File: src/rtl/sgpu_i_chal.sv
// sgpu_i_chal: SGPU input channel. Packs 32-bit pixel pairs into 64-bit words,
// buffers them in a small FIFO and writes one frame to memory as an ICB initiator.
`ifndef MYRISCV_ADDRBUS
`define MYRISCV_ADDRBUS 31:0
`endif

module sgpu_i_chal #(
    parameter int SCR_W      = 800,
    parameter int SCR_H      = 600,
    parameter int FIFO_DEPTH = 16,
    parameter int MAX_OUTSTD = 4
) (
    input  logic                    clk,
    input  logic                    rst,
    input  logic                    openChal,
    input  logic [`MYRISCV_ADDRBUS] base_addr,
    input  logic                    w_req,
    input  logic [31:0]             data_i,
    output logic                    full,
    output logic                    done,
    output logic [1:0]              err,
    output logic                    icb_cmd_vld,
    input  logic                    icb_cmd_rdy,
    output logic                    icb_cmd_read,
    output logic [`MYRISCV_ADDRBUS] icb_cmd_addr,
    output logic [63:0]             icb_cmd_wdata,
    output logic [7:0]              icb_cmd_wmask,
    input  logic                    icb_rsp_vld,
    output logic                    icb_rsp_rdy,
    input  logic [63:0]             icb_rsp_rdata,
    input  logic                    icb_rsp_err
);
    localparam int TOTAL  = SCR_W * SCR_H / 2;
    localparam int CNT_W  = $clog2(TOTAL + 1);
    localparam int PTR_W  = $clog2(FIFO_DEPTH);
    localparam int FCNT_W = $clog2(FIFO_DEPTH + 1);
    localparam int OUT_W  = $clog2(MAX_OUTSTD + 1);
    localparam logic [CNT_W-1:0]  TOTAL_C = CNT_W'(TOTAL);
    localparam logic [FCNT_W-1:0] DEPTH_C = FCNT_W'(FIFO_DEPTH);
    localparam logic [OUT_W-1:0]  MAXO_C  = OUT_W'(MAX_OUTSTD);

    localparam logic [1:0] S_IDLE  = 2'd0;
    localparam logic [1:0] S_RUN   = 2'd1;
    localparam logic [1:0] S_DRAIN = 2'd2;
    localparam logic [1:0] S_DONE  = 2'd3;

    logic [1:0]              r_state;
    logic [CNT_W-1:0]        r_cmd_cnt;
    logic [`MYRISCV_ADDRBUS] r_addr;
    logic [OUT_W-1:0]        r_outstd;
    logic [1:0]              r_err;
    logic                    r_full;
    logic                    r_half;
    logic [31:0]             r_first;
    logic [63:0]             r_mem [FIFO_DEPTH];
    logic [PTR_W-1:0]        r_wp;
    logic [PTR_W-1:0]        r_rp;
    logic [FCNT_W-1:0]       r_fcnt;

    logic              w_run;
    logic              w_acc;
    logic              w_push;
    logic              w_cmd_hs;
    logic              w_rsp_hs;
    logic [FCNT_W-1:0] w_fcnt_nxt;
    logic [OUT_W-1:0]  w_outstd_nxt;
    logic              w_unused_rdata;

    assign w_run          = (r_state == S_RUN);
    assign w_acc          = w_run && w_req && !r_full;
    assign w_push         = w_acc && r_half;
    assign w_cmd_hs       = icb_cmd_vld && icb_cmd_rdy;
    assign w_rsp_hs       = icb_rsp_vld;
    assign w_unused_rdata = ^icb_rsp_rdata;

    assign icb_cmd_vld   = w_run && (r_fcnt != '0) && (r_outstd < MAXO_C);
    assign icb_cmd_addr  = r_addr;
    assign icb_cmd_wdata = (r_fcnt != '0) ? r_mem[r_rp] : 64'd0;
    assign icb_cmd_read  = 1'b0;
    assign icb_cmd_wmask = 8'hff;
    assign icb_rsp_rdy   = 1'b1;
    assign full          = r_full;
    assign done          = (r_state == S_DONE);
    assign err           = r_err;

    always_comb begin
        w_fcnt_nxt = r_fcnt;
        if (w_push && !w_cmd_hs)
            w_fcnt_nxt = r_fcnt + 1'b1;
        else if (!w_push && w_cmd_hs)
            w_fcnt_nxt = r_fcnt - 1'b1;

        // A stray response with nothing outstanding must not wrap the counter.
        w_outstd_nxt = r_outstd;
        if (w_cmd_hs && !w_rsp_hs)
            w_outstd_nxt = r_outstd + 1'b1;
        else if (!w_cmd_hs && w_rsp_hs && (r_outstd != '0))
            w_outstd_nxt = r_outstd - 1'b1;
    end

    always_ff @(posedge clk) begin
        if (w_acc && !r_half)
            r_first <= data_i;
        if (w_push)
            r_mem[r_wp] <= {data_i, r_first};
    end

    always_ff @(posedge clk) begin
        if (rst) begin
            r_state   <= S_IDLE;
            r_cmd_cnt <= '0;
            r_addr    <= '0;
            r_outstd  <= '0;
            r_err     <= 2'b00;
            r_full    <= 1'b0;
            r_half    <= 1'b0;
            r_wp      <= '0;
            r_rp      <= '0;
            r_fcnt    <= '0;
        end else begin
            // outstd keeps counting through an abort so late responses drain it
            r_outstd <= w_outstd_nxt;
            r_err    <= r_err | {w_req && !w_acc, w_rsp_hs && icb_rsp_err};
            if (w_cmd_hs) begin
                r_cmd_cnt <= r_cmd_cnt + 1'b1;
                r_addr    <= r_addr + 8;
            end

            if (!openChal) begin
                r_state   <= S_IDLE;
                r_cmd_cnt <= '0;
                r_half    <= 1'b0;
                r_wp      <= '0;
                r_rp      <= '0;
                r_fcnt    <= '0;
                r_full    <= 1'b0;
            end else begin
                if (w_push)
                    r_wp <= r_wp + 1'b1;
                if (w_cmd_hs)
                    r_rp <= r_rp + 1'b1;
                r_fcnt <= w_fcnt_nxt;
                r_full <= (w_fcnt_nxt == DEPTH_C);
                if (w_acc)
                    r_half <= !r_half;

                case (r_state)
                    S_IDLE: begin
                        if (r_outstd == '0) begin
                            r_state   <= S_RUN;
                            r_cmd_cnt <= '0;
                            r_addr    <= base_addr;
                            r_err     <= 2'b00;
                        end
                    end
                    S_RUN: begin
                        // leave RUN on the handshake that completes the frame
                        if (w_cmd_hs && (r_cmd_cnt == TOTAL_C - 1'b1))
                            r_state <= S_DRAIN;
                    end
                    S_DRAIN: begin
                        if (w_outstd_nxt == '0)
                            r_state <= S_DONE;
                    end
                    default: r_state <= S_DONE;
                endcase
            end
        end
    end

endmodule

File: config.mk
export PLATFORM = ihp-sg13g2
export DESIGN_NAME = sgpu_i_chal
export DESIGN_NICKNAME = d
export VERILOG_FILES = /design/src/rtl/sgpu_i_chal.sv
export SDC_FILE = /design/constraint.sdc
export NUM_CORES = 1
export LEC_CHECK = 0
export BUFFER_PORTS_ARGS = -buffer_cell sg13g2_buf_2
export CAP_MARGIN = 40
export CORE_MARGIN = 30
export CORE_UTILIZATION = 30
export DETAILED_ROUTE_END_ITERATION = 10
export PLACE_DENSITY_LB_ADDON = 0.25
export REMOVE_ABC_BUFFERS = 1
export SLEW_MARGIN = 10
export SYNTH_ARGS = -nofsm -noshare
export SYNTH_HDL_FRONTEND = slang
export SYNTH_SLANG_ARGS = --single-unit
File: constraint.sdc
create_clock -name clk -period 1.5 [get_ports clk]
set_input_delay 0.075 -clock clk [delete_from_list [all_inputs] [get_ports clk]]
set_output_delay 0.075 -clock clk [all_outputs]
set_load 0.01 [all_outputs]
==> After elaboration in Yosys (flattened, before gate mapping) <==
Memory sizes are Yosys's and may differ from the RTL's. A register that Yosys moved wholly into a read port is not among the register bits.
Cells that the tools add are included.
{ "totals": {"ram_bits": 1024, "register_bits": 104, "out_inout_bits": 111, "mem_count": 1} }
{ "classes": {"muxes": 23, "order_cmp": 1, "n_bitwise": 2, "reduce_logical": 28, "n_eq_ne": 8, "add_sub_neg": 8} }
{ "memory_table": {"columns": ["memory", "depth", "width", "rd", "rd_ports_with_merged_regs", "wr", "line_no", "source"], "rows": [
  ["r_mem", 16, 64, 1, 1, 1, "55", "logic [63:0] r_mem [FIFO_DEPTH];"]
]} }
{ "ops": {"columns": ["operator", "count"], "rows": [
  ["32-bit 2-to-1 mux", 4],
  ["64-bit 2-to-1 mux", 1],
  ["18-bit 2-to-1 mux", 3],
  ["32-bit by 4-bit adder with 32-bit output (second input constant)", 1],
  ["18-bit by 1-bit adder with 18-bit output (second input constant)", 1],
  ["18-bit equality test (second input constant)", 1],
  ["1-bit logical AND", 15],
  ["2-bit 2-to-1 mux", 6],
  ["5-bit 2-to-1 mux", 2],
  ["4-bit by 1-bit adder with 4-bit output (second input constant)", 2],
  ["4-bit 2-to-1 mux", 2],
  ["1-bit zero test", 6],
  ["3-bit zero test", 2],
  ["3-bit 2-to-1 mux", 2],
  ["2-bit one-hot mux with 3 select lines", 1],
  ["5-bit by 1-bit adder with 5-bit output (second input constant)", 1],
  ["5-bit equality test (second input constant)", 1],
  ["5-bit nonzero test", 1],
  ["5-bit by 1-bit subtractor with 5-bit output (second input constant)", 1],
  ["2-bit equality test (second input constant)", 2],
  ["2-bit != test (second input constant)", 2],
  ["3-bit by 1-bit adder with 3-bit output (second input constant)", 1],
  ["3-bit < comparator (second input constant)", 1],
  ["3-bit AND reduction", 1],
  ["other kinds (9)", 10]
]} }

==> Depth between registers and ports, before layout <==
Gate-level depths: netlist of run 1.
{ "depth": {"ltp_word": 12, "depth_mapped": 12, "mapped_depth_nobuf": 5} }

==> Worst setup path before layout of run 1 <==
Ideal clock, no wire load.
{ "synth_path": {"path_kind": "reg2reg", "from": "register r_state[1]", "to": "memory r_mem[15][13]", "n_path_buf": 7, "arrival_time_ns": 1.295, "setup_slack_ns": 0.087, "path_stages_with_launch": 13, "path_cell_list": "dfrbpq_1 buf_8 nand2b_1 buf_4 nor3_2 buf_8 and3_2 buf_8 nand3_1 buf_4 buf_16 buf_16 mux2_1"} }
{ "synth_between": {"elab_chain_len": 6} }
{ "synth_rtl": {"columns": ["item", "line_no", "source"], "rows": [
  ["from (decl)", "47", "logic [1:0] r_state;"],
  ["from (signal assigned)", "110", "r_state <= S_IDLE;"],
  ["from (signal assigned)", "130", "r_state <= S_IDLE;"],
  ["from (signal assigned)", "150", "r_state <= S_RUN;"],
  ["2-bit by 1-bit equality test with 1-bit output", "69", "assign w_run = (r_state == S_RUN);"],
  ["1-bit logical AND (2 in a row)", "70", "assign w_acc = w_run && w_req && !r_full;"],
  ["1-bit logical AND", "71", "assign w_push = w_acc && r_half;"],
  ["1-bit 2-to-1 mux", "104", "if (w_push)"],
  ["1-bit 2-to-1 mux (not written as such)", "105", "r_mem[r_wp] <= {data_i, r_first};"],
  ["to (decl)", "55", null]
]} }
No other way between the ends.

==> impl_metrics.csv, run 1 <==
group,metric,value,unit
placement,place_inst,4837,
clock_network,clockRootBuffer,"buf_16",
sta,slew_violations,0,
sta,worstMarginPinSlew,0.3281,ns
setup_path,reg2regPathDepth,10,
clock_network,htreeDepth,5,
outcome,violations,"fanout limit, setup timing",
setup_path,worst_path_most_repeated_cell,"buf_16",
route,via_count,29880,
clock_network,numCtsBuffers,191,
setup_path,rr_endpoint,"r_mem[15][27]$_DFFE_PP_",
sta,hold_viol_final,0,
global_routing,grt_first_pass_wirelength,278600,um
sta,rsz0062_at_grt,"true",
route,drt-initial-drc-count,888,
cells_and_area,layout-drive-gt1-share,15.47,%
sta,fin_crit,1.740,ns
cells_and_area,area.growth.synth_to_final,26.39,%
min_path,min_to,"icb_cmd_addr[0]$_SDFFE_PP0P_",
global_routing,antenna_found_initial,1,
setup_path,worstPathArrival,1.66,ns
route,drtAntennaViolNets,0,
synth,synthCells,3394,
sta,skew,0.02584,ns
clock_network,cts_buffer_depth,4,
floorplanning,die_h,627.8,um
cells_and_area,design_area,122300,um2
setup_path,r2r-start,"full$_SDFF_PP0_",
synth,ys_warn_count,1,
setup_path,crit_chain,"buf_2 -> buf_8 -> buf_16 -> buf_16 -> buf_16 -> mux4_1 -> mux4_1 -> and2_1 -> buf_2",
placement,io_buffers,171,
synth,syn-cell-area,96730,um2
pwr,pwr_density_cell,602.1,nW/um2
cells_and_area,instances_no_fill,5165,
cells_and_area,nets,5286,
sta,fin_crit_sh,116.0,%
clock_network,clock_latency,0.44,ns
floorplanning,ios,246,
setup_path,worstPathMaxFanout,8,
setup_path,crit_slowest_cell,"dfrbpq_2",
sta,setup_viol,64,
min_path,hold_start,"base_addr[0]",
setup_path,worstPathRequired,1.42,ns
setup_path,crit_buf_inv,6,
global_routing,overflow,0,
cells_and_area,mostFrequentLayoutCell,"tiehi",
setup_path,max_stage_delay,0.22,ns
floorplanning,std_cell_rows,150,
route,drtPass1Iterations,4,
sta,holdWs,0.2149,ns
cells_and_area,final_cell_mix,"tiehi (1141), dfrbpq_1 (1126), mux2_1 (1060)",
sta,fmaxAchievable,574.8,MHz
pwr,power_leakage,13440,nW
floorplanning,nWellTaps,0,
placement,placed_area,109200,um2
synth,ys_ff_latch,1132,
cells_and_area,fillers,18907,
synth,synth.distinct_cells,37,
floorplanning,die_w,627.8,um
setup_path,path_class,"flip-flop to output pin",
synth,synth_seq_area_share,57.33,%
clock_network,clk_pin_slew_worst_paths,0.02,ns
flow_run,drv_cap,0,
sta,drv_fanout,1,
global_routing,grt_max_degree,17,
clock_network,tritoncts,"built",
floorplanning,initial_core_util,30.07,%
pwr,peakVddDrop,0.01440,V
sta,slew-limit-headroom,86.91,%
route,routed_wirelength,190900,um
floorplanning,core,321700,um2
setup_path,crit_family,"buffers and inverters",
outcome,status,"finished, violations left",
floorplanning,dieArea,394200,um2
placement,place_congestion,0.4976,
sta,layout_setup_ws,-0.2397,ns
global_routing,grt_pass1_vias,33843,
synth,syn_area_per_cell,28.50,um2
global_routing,grt_use_total,6.156,%
setup_path,cp-start-kind,"flip-flop",
min_path,hold_depth,4,
route,drc,0,
setup_path,rrSetupSlack,0.02,ns
route,wl_per_cell,36.96,um
route,vias_per_cell,5.785,
placement,dp_hpwl,139500,um
setup_path,endpoint_kind,"output pin",
clock_network,cts_sinks,1132,
min_path,min_path_type,"primary input to flip-flop",
-- stage by stage --
step                      setup WS, ns  utilization [%]  setup TNS [ns]  power (mW)
after global routing           -0.4005            38.00          -21.95       75.47
after CTS                      -0.3746            37.76          -20.45       74.00
after detailed placement       -0.1372            33.94          -17.98       44.07
after floorplan                 -7.284                -        -1830.68       43.09
after global placement         -0.1551            33.94          -33.89       44.06
final                          -0.2397            38.01          -11.95       73.62
-- worst min-delay path: stages --
cell,delay [ns]
dlygate4sd3_1,0.36
buf_2,0.08
nand2_1,0.03
a21oi_1,0.05
-- report_power, final --
group | total (mW) | switching, mW | internal [mW]
Clock | 29.8 | 9.86 | 19.9
Combinational | 2.12 | 1.27 | 0.849
Sequential | 41.7 | 0.294 | 41.5
-- metal layers --
| metal | vias to the layer above | wire (um) | global-route usage, % |
|---|---|---|---|
| Metal1 | 16089 | - | - |
| Metal2 | 13704 | 97330 | 13.73 |
| Metal3 | 85 | 92960 | 11.09 |
| Metal4 | 2 | 563 | 0 |
| Metal5 | - | 14 | 0 |
-- flip-flops by register name, indices dropped and copies added (netlist names), named ones only --
name,cells
r_mem,1024
icb_cmd_addr,32
r_first,32
r_cmd_cnt,18
r_fcnt,5
r_rp,4
r_wp,4
r_outstd,3
err,2
r_state,2
full,1
r_half,1
-- layout make-up --
| cell class | count | area (um2) | share of cell area, % |
|---|---|---|---|
| tie cells | 1142 | 8288 | 6.779 |
| diodes | 1 | 5.443 | 0.004452 |
| flip-flops and latches | 1132 | 55470 | 45.37 |
| multi-input cells | 1814 | 35900 | 29.36 |
| repair buffers | 852 | 13200 | 10.79 |
| clock buffers | 205 | 9299 | 7.606 |
| inverters | 18 | 97.98 | 0.08014 |
| clock inverters | 1 | 10.89 | 0.008904 |
-- what timing repair did --
action | in CTS | in global routing
hold buffers | 72 | 0
setup buffers | 35 | 18
endpoints found under the hold margin | 456 | 0
resized for setup | 133 | 63
pin swaps | 30 | 18
endpoints found under the setup margin | 299 | 223
-- cell families after synthesis --
logic type / count (synthesis) / share of synthesized area [%]
DFF: 1132 / 57.33
and+or+nand+nor: 299 / 3.022
other: 2 / 0.01501
buffers and inverters: 446 / 5.610
muxes: 1380 / 32.49
AOI/OAI and AO/OA: 90 / 0.8646
xor gates and xnor gates: 45 / 0.6752
-- worst max path at each step --
stage | cells past startpoint | endpoint | start | slack, ns
finish | 9 | icb_cmd_wdata[40] | flip-flop | -0.24
global route | 8 | icb_cmd_wdata[46] | flip-flop | -0.40
detailed placement | 7 | r_mem[7][19]$_DFFE_PP_ | full$_SDFF_PP0_ | -0.14
CTS | 8 | icb_cmd_wdata[46] | flip-flop | -0.37
global placement | 8 | r_mem[15][27]$_DFFE_PP_ | full$_SDFF_PP0_ | -0.16
floorplan | 3 | icb_cmd_wdata[0] | flip-flop | -7.28
-- synthesized netlist by cell type --
| library cell | n | area (um2) |
|---|---|---|
| a221oi_1 | 2 | 29.03 |
| nor4_1 | 19 | 206.8 |
| xor2_1 | 17 | 246.8 |
| tielo | 1 | 7.258 |
| buf_2 | 62 | 562.5 |
| mux4_1 | 320 | 12190 |
| nand3b_1 | 10 | 127.0 |
| nor2b_1 | 5 | 45.36 |
| buf_1 | 235 | 1706 |
| and4_1 | 3 | 43.55 |
| dfrbpq_1 | 1132 | 55460 |
| or4_1 | 2 | 29.03 |
| a22oi_1 | 1 | 10.85 |
| buf_16 | 12 | 544.3 |
| mux2_1 | 1060 | 19230 |
| or2_1 | 3 | 27.22 |
| nand2b_1 | 10 | 90.72 |
| nor2_1 | 33 | 239.5 |
| xnor2_1 | 28 | 406.4 |
| or3_1 | 8 | 101.6 |
| nor3_1 | 19 | 172.4 |
| nor4_2 | 7 | 152.4 |
| buf_4 | 32 | 464.5 |
| o21ai_1 | 43 | 390.1 |
| tiehi | 1 | 7.258 |
| inv_1 | 18 | 97.98 |
| nand3_1 | 31 | 281.2 |
| buf_8 | 87 | 2052 |
| and2_1 | 78 | 707.6 |
| a21o_1 | 2 | 25.40 |
| nor3_2 | 2 | 32.66 |
| nand4_1 | 27 | 293.9 |
| and3_2 | 1 | 12.70 |
| nand2_1 | 27 | 196.0 |
| and3_1 | 6 | 76.20 |
| nor2_2 | 8 | 87.09 |
| a21oi_1 | 42 | 381.0 |
Power figures use the tool's default switching activity.
==> run 2: changes to the inputs <==
--- a/config.mk
+++ b/config.mk
@@ -8,7 +8,7 @@
 export BUFFER_PORTS_ARGS = -buffer_cell sg13g2_buf_2
 export CAP_MARGIN = 40
 export CORE_MARGIN = 30
-export CORE_UTILIZATION = 30
+export CORE_UTILIZATION = 45
 export DETAILED_ROUTE_END_ITERATION = 10
 export PLACE_DENSITY_LB_ADDON = 0.25
 export REMOVE_ABC_BUFFERS = 1
==> run 2 against run 1 <==
The run still ends with fanout limit, setup timing unresolved. Sequential power about the same. Critical path type unchanged. Global-route usage up 2.1 points. Maximum frequency down 1.4%. Sequential share of layout area down 0.25 points. Critical endpoint is now icb_cmd_wdata[31]. Utilization up 20 points.
==> impl_metrics.csv, run 2 (synthesis gave the netlist of run 1 again) <==
group,metric,value,unit
outcome,status,"finished, violations left",
outcome,violations,"fanout limit, setup timing",
placement,place_congestion,0.5087,
floorplanning,ios,246,
setup_path,worstPathMaxFanout,8,
setup_path,crit_slowest_cell,"mux4_1",
sta,holdWs,0.2166,ns
clock_network,clk_pin_slew_worst_paths,0.03,ns
min_path,min_path_type,"primary input to flip-flop",
placement,io_buffers,171,
global_routing,overflow,0,
sta,fin_crit_sh,117.6,%
route,drt-initial-drc-count,1007,
setup_path,cp-start-kind,"flip-flop",
floorplanning,die_w,523.6,um
cells_and_area,n_antenna_cell,0,
cells_and_area,design_area,122900,um2
global_routing,grt_max_degree,17,
global_routing,grt_first_pass_wirelength,263800,um
setup_path,path_class,"flip-flop to output pin",
pwr,total_power,73.25,mW
sta,hold_viol_final,0,
sta,fmaxAchievable,566.9,MHz
floorplanning,die_h,523.6,um
floorplanning,core,213600,um2
clock_network,cts_buffer_depth,4,
cells_and_area,final_cell_mix,"tiehi (1141), dfrbpq_1 (1127), mux2_1 (1060)",
floorplanning,nWellTaps,0,
route,wl_per_cell,34.40,um
global_routing,grt_pass1_vias,33697,
pwr,peakVddDrop,0.01081,V
sta,fin_setup_tns,-12.60,ns
sta,setup_viol,64,
route,drc,0,
setup_path,max_stage_delay,0.27,ns
clock_network,numCtsBuffers,191,
cells_and_area,layout-drive-gt1-share,15.23,%
sta,drv_fanout,1,
cells_and_area,nets,5302,
cells_and_area,top_register,"r_mem",
global_routing,grt_use_total,8.253,%
sta,rsz0062_at_grt,"true",
cells_and_area,mostFrequentLayoutCell,"tiehi",
sta,slew_violations,0,
sta,skew,0.01149,ns
clock_network,tritoncts,"built",
clock_network,cts_sinks,1132,
sta,slew-limit-headroom,82.64,%
route,routed_wirelength,178200,um
floorplanning,initial_core_util,45.29,%
setup_path,endpoint_kind,"output pin",
cells_and_area,fillers,10098,
setup_path,worstPathArrival,1.69,ns
sta,layout_setup_ws,-0.2641,ns
floorplanning,std_cell_rows,122,
setup_path,crit_chain,"buf_8 -> buf_16 -> buf_16 -> buf_16 -> mux4_1 -> mux4_1 -> and2_1 -> buf_2",
clock_network,clock_latency,0.42,ns
cells_and_area,area.growth.synth_to_final,27.08,%
route,vias_per_cell,5.806,
sta,fin_crit,1.764,ns
pwr,power_leakage,6728,nW
cells_and_area,multi_input_area,35860,um2
global_routing,antenna_found_initial,0,
floorplanning,dieArea,274200,um2
cells_and_area,regArea,55460,um2
placement,dp_hpwl,129600,um
placement,placed_area,109000,um2
route,drtAntennaViolNets,0,
cells_and_area,fin_util,57.55,%
cells_and_area,largest_reg_flops,1024,
route,via_count,30073,
clock_network,clockRootBuffer,"buf_16",
route,drtPass1Iterations,5,
setup_path,worstPathRequired,1.42,ns
pwr,pwr_density_cell,595.9,nW/um2
flow_run,drv_cap,0,
clock_network,htreeDepth,5,
setup_path,worst_path_most_repeated_cell,"buf_16",
sta,worstMarginPinSlew,0.4353,ns
run 2: cell count changes in the layout (fill, tap and decap cells not counted), moves of 2 or more:
cell / change
buf_16: +26
buf_8: -26
buf_1: +18
buf_2: -7
buf_4: +4
and2_1: +2
and2_2: -2
nor4_1: +2
nor4_2: -2
run 2: cell type report:
class                           instances  area share (%)
Clock buffer                          205           7.564
Clock inverter                          1        0.008856
Inverter                               18         0.07970
Multi-Input combinational cell       1814           29.17
Sequential cell                      1132           45.12
Tie cell                             1142           6.742
Timing Repair Buffer                  868           11.31
run 2: worst max-delay path, delay by kind of cell (launching register included):
| kind | cells | cell delay [ns] |
|---|---|---|
| buffers and inverters | 5 | 0.46 |
| AND/OR/NAND/NOR | 1 | 0.11 |
| flip-flops | 1 | 0.18 |
| multiplexers | 2 | 0.51 |
run 2: layer usage:
metal   GRT usage (%)  wire length (um)
Metal3          14.44             84650
Metal2          18.90             92360
Metal4        0.02557              1110
Metal5        0.01107                79
run 2: path summary, 6_finish.rpt:
kind              cells past startpoint                      from                            to  slack, ns
setup / recovery                      8                 flip-flop             icb_cmd_wdata[31]      -0.26
hold / removal                        4              base_addr[2]  icb_cmd_addr[2]$_SDFFE_PP0P_       0.22
setup reg to reg                     10   r_state[1]$_SDFFE_PP0P_        r_mem[0][46]$_DFFE_PP_       0.02
hold reg to reg                       2  r_cmd_cnt[17]$_SDFF_PP0_      r_cmd_cnt[17]$_SDFF_PP0_       0.30
run 2: what timing repair did:
item	4_1_cts	5_1_grt
resized for setup	134	140
pin swaps	34	34
hold buffers	73	0
hold endpoints to repair	457	0
setup buffers	17	43
setup endpoints to repair	179	746
run 2: report_power, final:
group	switching (mW)	internal [mW]
clock network	9.52	19.9
logic	1.27	0.848
registers	0.272	41.5
total	11.1	62.2
run 2: metrics by stage:
| step | setup slack (ns) | std cells |
|---|---|---|
| final | -0.2641 | 5180 |
| after global routing | -0.4480 | 5180 |
| after CTS | -0.3758 | 5140 |
| after detailed placement | -0.2345 | 4844 |
| after global placement | -0.03740 | 4843 |
| after floorplan | -7.284 | 4106 |
==> run 3: changes to the inputs <==
--- a/config.mk
+++ b/config.mk
@@ -5,7 +5,7 @@
 export SDC_FILE = /design/constraint.sdc
 export NUM_CORES = 1
 export LEC_CHECK = 0
-export BUFFER_PORTS_ARGS = -buffer_cell sg13g2_buf_2
+export BUFFER_PORTS_ARGS = -buffer_cell sg13g2_buf_4
 export CAP_MARGIN = 40
 export CORE_MARGIN = 30
 export CORE_UTILIZATION = 45
==> run 3 against run 2 <==
The run still ends with fanout limit, setup timing unresolved. First-iteration DRC count fell by 4.1%. Clock skew up 0.0025 ns. Clock power barely moved. Wire length down 0.37%. Final area rose by 0.60%. Maximum frequency shrank 0.19%. Non-clock buffer count down 2. Via count decreased by 0.11%. Combinational power about the same. Critical path type unchanged. Critical endpoint is now icb_cmd_wdata[42]. Largest cell class unchanged. Highest routed layer is now Metal4.
==> impl_metrics.csv, run 3 (synthesis gave the netlist of run 1 again) <==
group,metric,value,unit
placement,place_congestion,0.5091,
cells_and_area,area.growth.synth_to_final,27.84,%
sta,setup_viol,64,
route,drt-initial-drc-count,966,
setup_path,crit_chain,"buf_16 -> buf_1 -> buf_16 -> buf_1 -> mux4_1 -> mux4_1 -> and2_1 -> buf_4",
route,drtAntennaViolNets,0,
pwr,swShare,15.11,%
placement,pre_cts_slack,-0.02193,ns
floorplanning,dieArea,274200,um2
min_path,min_path_type,"primary input to flip-flop",
floorplanning,die_w,523.6,um
cells_and_area,fillers,9956,
setup_path,worstPathMaxFanout,8,
clock_network,tritoncts,"built",
sta,hold_viol_final,0,
route,routed_wirelength,177500,um
placement,io_buffers,171,
outcome,status,"finished, violations left",
route,wl_per_cell,34.29,um
route,vias_per_cell,5.801,
min_path,hold_depth,4,
pwr,p_seq_share,56.9,%
cells_and_area,final_cell_mix,"tiehi (1141), dfrbpq_1 (1126), mux2_1 (1060)",
cells_and_area,top_register,"r_mem",
floorplanning,ios,246,
floorplanning,nWellTaps,0,
placement,dp_hpwl,128600,um
route,drtPass1Iterations,6,
placement,place_inst,4828,
setup_path,cp-start-kind,"flip-flop",
pwr,clkPwrFrac,40.1,%
clock_network,cts_sinks,1132,
global_routing,overflow,0,
setup_path,worstPathRequired,1.42,ns
global_routing,grt_use_total,8.191,%
sta,fin_crit,1.767,ns
global_routing,grt_pass1_vias,33614,
flow_run,drv_cap,0,
setup_path,rrSetupSlack,0.04,ns
floorplanning,die_h,523.6,um
setup_path,path_class,"flip-flop to output pin",
min_path,min_to,"icb_cmd_addr[1]$_SDFFE_PP0P_",
floorplanning,core,213600,um2
cells_and_area,mostFrequentLayoutCell,"tiehi",
clock_network,clock_latency,0.42,ns
floorplanning,initial_core_util,45.29,%
clock_network,clk_pin_slew_worst_paths,0.03,ns
setup_path,r2r-start,"r_state[1]$_SDFFE_PP0P_",
setup_path,worstPathArrival,1.69,ns
min_path,hold_start,"base_addr[1]",
setup_path,endpoint_kind,"output pin",
cells_and_area,instances_no_fill,5178,
clock_network,cts_buffer_depth,4,
clock_network,htreeDepth,5,
sta,layout_setup_ws,-0.2675,ns
setup_path,max_stage_delay,0.26,ns
pwr,p_switching,11.08,mW
sta,drv_fanout,1,
setup_path,crit_slowest_cell,"mux4_1",
pwr,p_comb_share,2.9,%
cells_and_area,largest_reg_flops,1024,
sta,slew-limit-headroom,87.81,%
clock_network,clockRootBuffer,"buf_16",
cells_and_area,n_antenna_cell,0,
global_routing,grt_max_degree,17,
outcome,violations,"fanout limit, setup timing",
route,via_count,30040,
sta,worstMarginPinSlew,0.3057,ns
route,drc,0,
sta,fin_crit_sh,117.8,%
pwr,peakVddDrop,0.01037,V
pwr,pwr_density_cell,593.0,nW/um2
sta,fmaxAchievable,565.8,MHz
clock_network,numCtsBuffers,191,
setup_path,rr_endpoint,"r_mem[5][38]$_DFFE_PP_",
cells_and_area,layout-drive-gt1-share,15.01,%
floorplanning,std_cell_rows,122,
setup_path,reg2regPathDepth,10,
global_routing,antenna_found_initial,0,
sta,slew_violations,0,
pwr,power_leakage,6730,nW
pwr,power.internal,62.24,mW
global_routing,grt_first_pass_wirelength,262500,um
cells_and_area,nets,5300,
sta,rsz0062_at_grt,"true",
sta,skew,0.01396,ns
-- run 3: final cells by class --
class | instances | area [um2] | share of cell area, %
Timing Repair Buffer | 866 | 14610 | 11.81
Clock inverter | 1 | 10.89 | 0.008803
Multi-Input combinational cell | 1814 | 35890 | 29.03
Clock buffer | 205 | 9299 | 7.519
Sequential cell | 1132 | 55470 | 44.85
Tie cell | 1142 | 8288 | 6.702
Inverter | 18 | 97.98 | 0.07923
-- run 3: metrics by stage --
| stage | setup TNS [ns] | utilization (%) | power [mW] | hold slack [ns] | area (um2) |
|---|---|---|---|---|---|
| final | -11.16 | 57.89 | 73.33 | 0.2372 | 123700 |
| after global routing | -23.49 | 57.89 | 74.95 | 0.1224 | 123700 |
| after CTS | -19.83 | 57.11 | 73.52 | 0.1321 | 122000 |
| after detailed placement | -0.2822 | 51.39 | 44.06 | 0.2557 | 109800 |
| after global placement | -0.06973 | 51.39 | 44.04 | 0.2511 | 109800 |
| after floorplan | -1830.68 | - | 43.09 | 0.1277 | 99680 |
-- run 3: worst max path at each step --
stage	cells after the start	end	slack (ns)	startpoint
6_report	8	icb_cmd_wdata[42]	-0.27	flip-flop
5_1_grt	8	icb_cmd_wdata[10]	-0.40	flip-flop
4_1_cts	8	icb_cmd_wdata[58]	-0.37	flip-flop
3_5_place_dp	8	r_mem[4][52]$_DFFE_PP_	-0.02	full$_SDFF_PP0_
3_3_place_gp	8	r_mem[9][4]$_DFFE_PP_	-0.008	r_state[1]$_SDFFE_PP0P_
2_1_floorplan	3	icb_cmd_wdata[0]	-7.28	flip-flop
-- run 3: per-layer routing --
metal	part of all wire [%]	track usage, %	up-vias	wire (um)
Metal2	52	18.70	13786	92220
Metal4	0.42	0	0	741
Metal5	0	0	-	0
Metal3	48	14.41	126	84580
Metal1	-	-	16128	-
-- run 3: repair_timing --
item	CTS	global route
setup buffers	24	54
pin swaps	22	23
setup endpoints to repair	106	600
gates resized for setup	135	125
hold buffers	76	0
hold endpoints to repair	396	0
-- run 3: power groups by stage --
stage	clock network [mW]	logic, mW	registers (mW)
final	29.4	2.15	41.8
after global routing	30.7	2.41	41.8
after CTS	29.6	2.12	41.8
after detailed placement	0	1.98	42.1
after global placement	0	1.97	42.1
after floorplan	0	0.913	42.2
-- run 3: critical path: cells and delay by family, from the launching register on --
kind	cells	cell delay, ns
mux	2	0.49
buf+inv	5	0.49
flops	1	0.20
simple gates	1	0.09
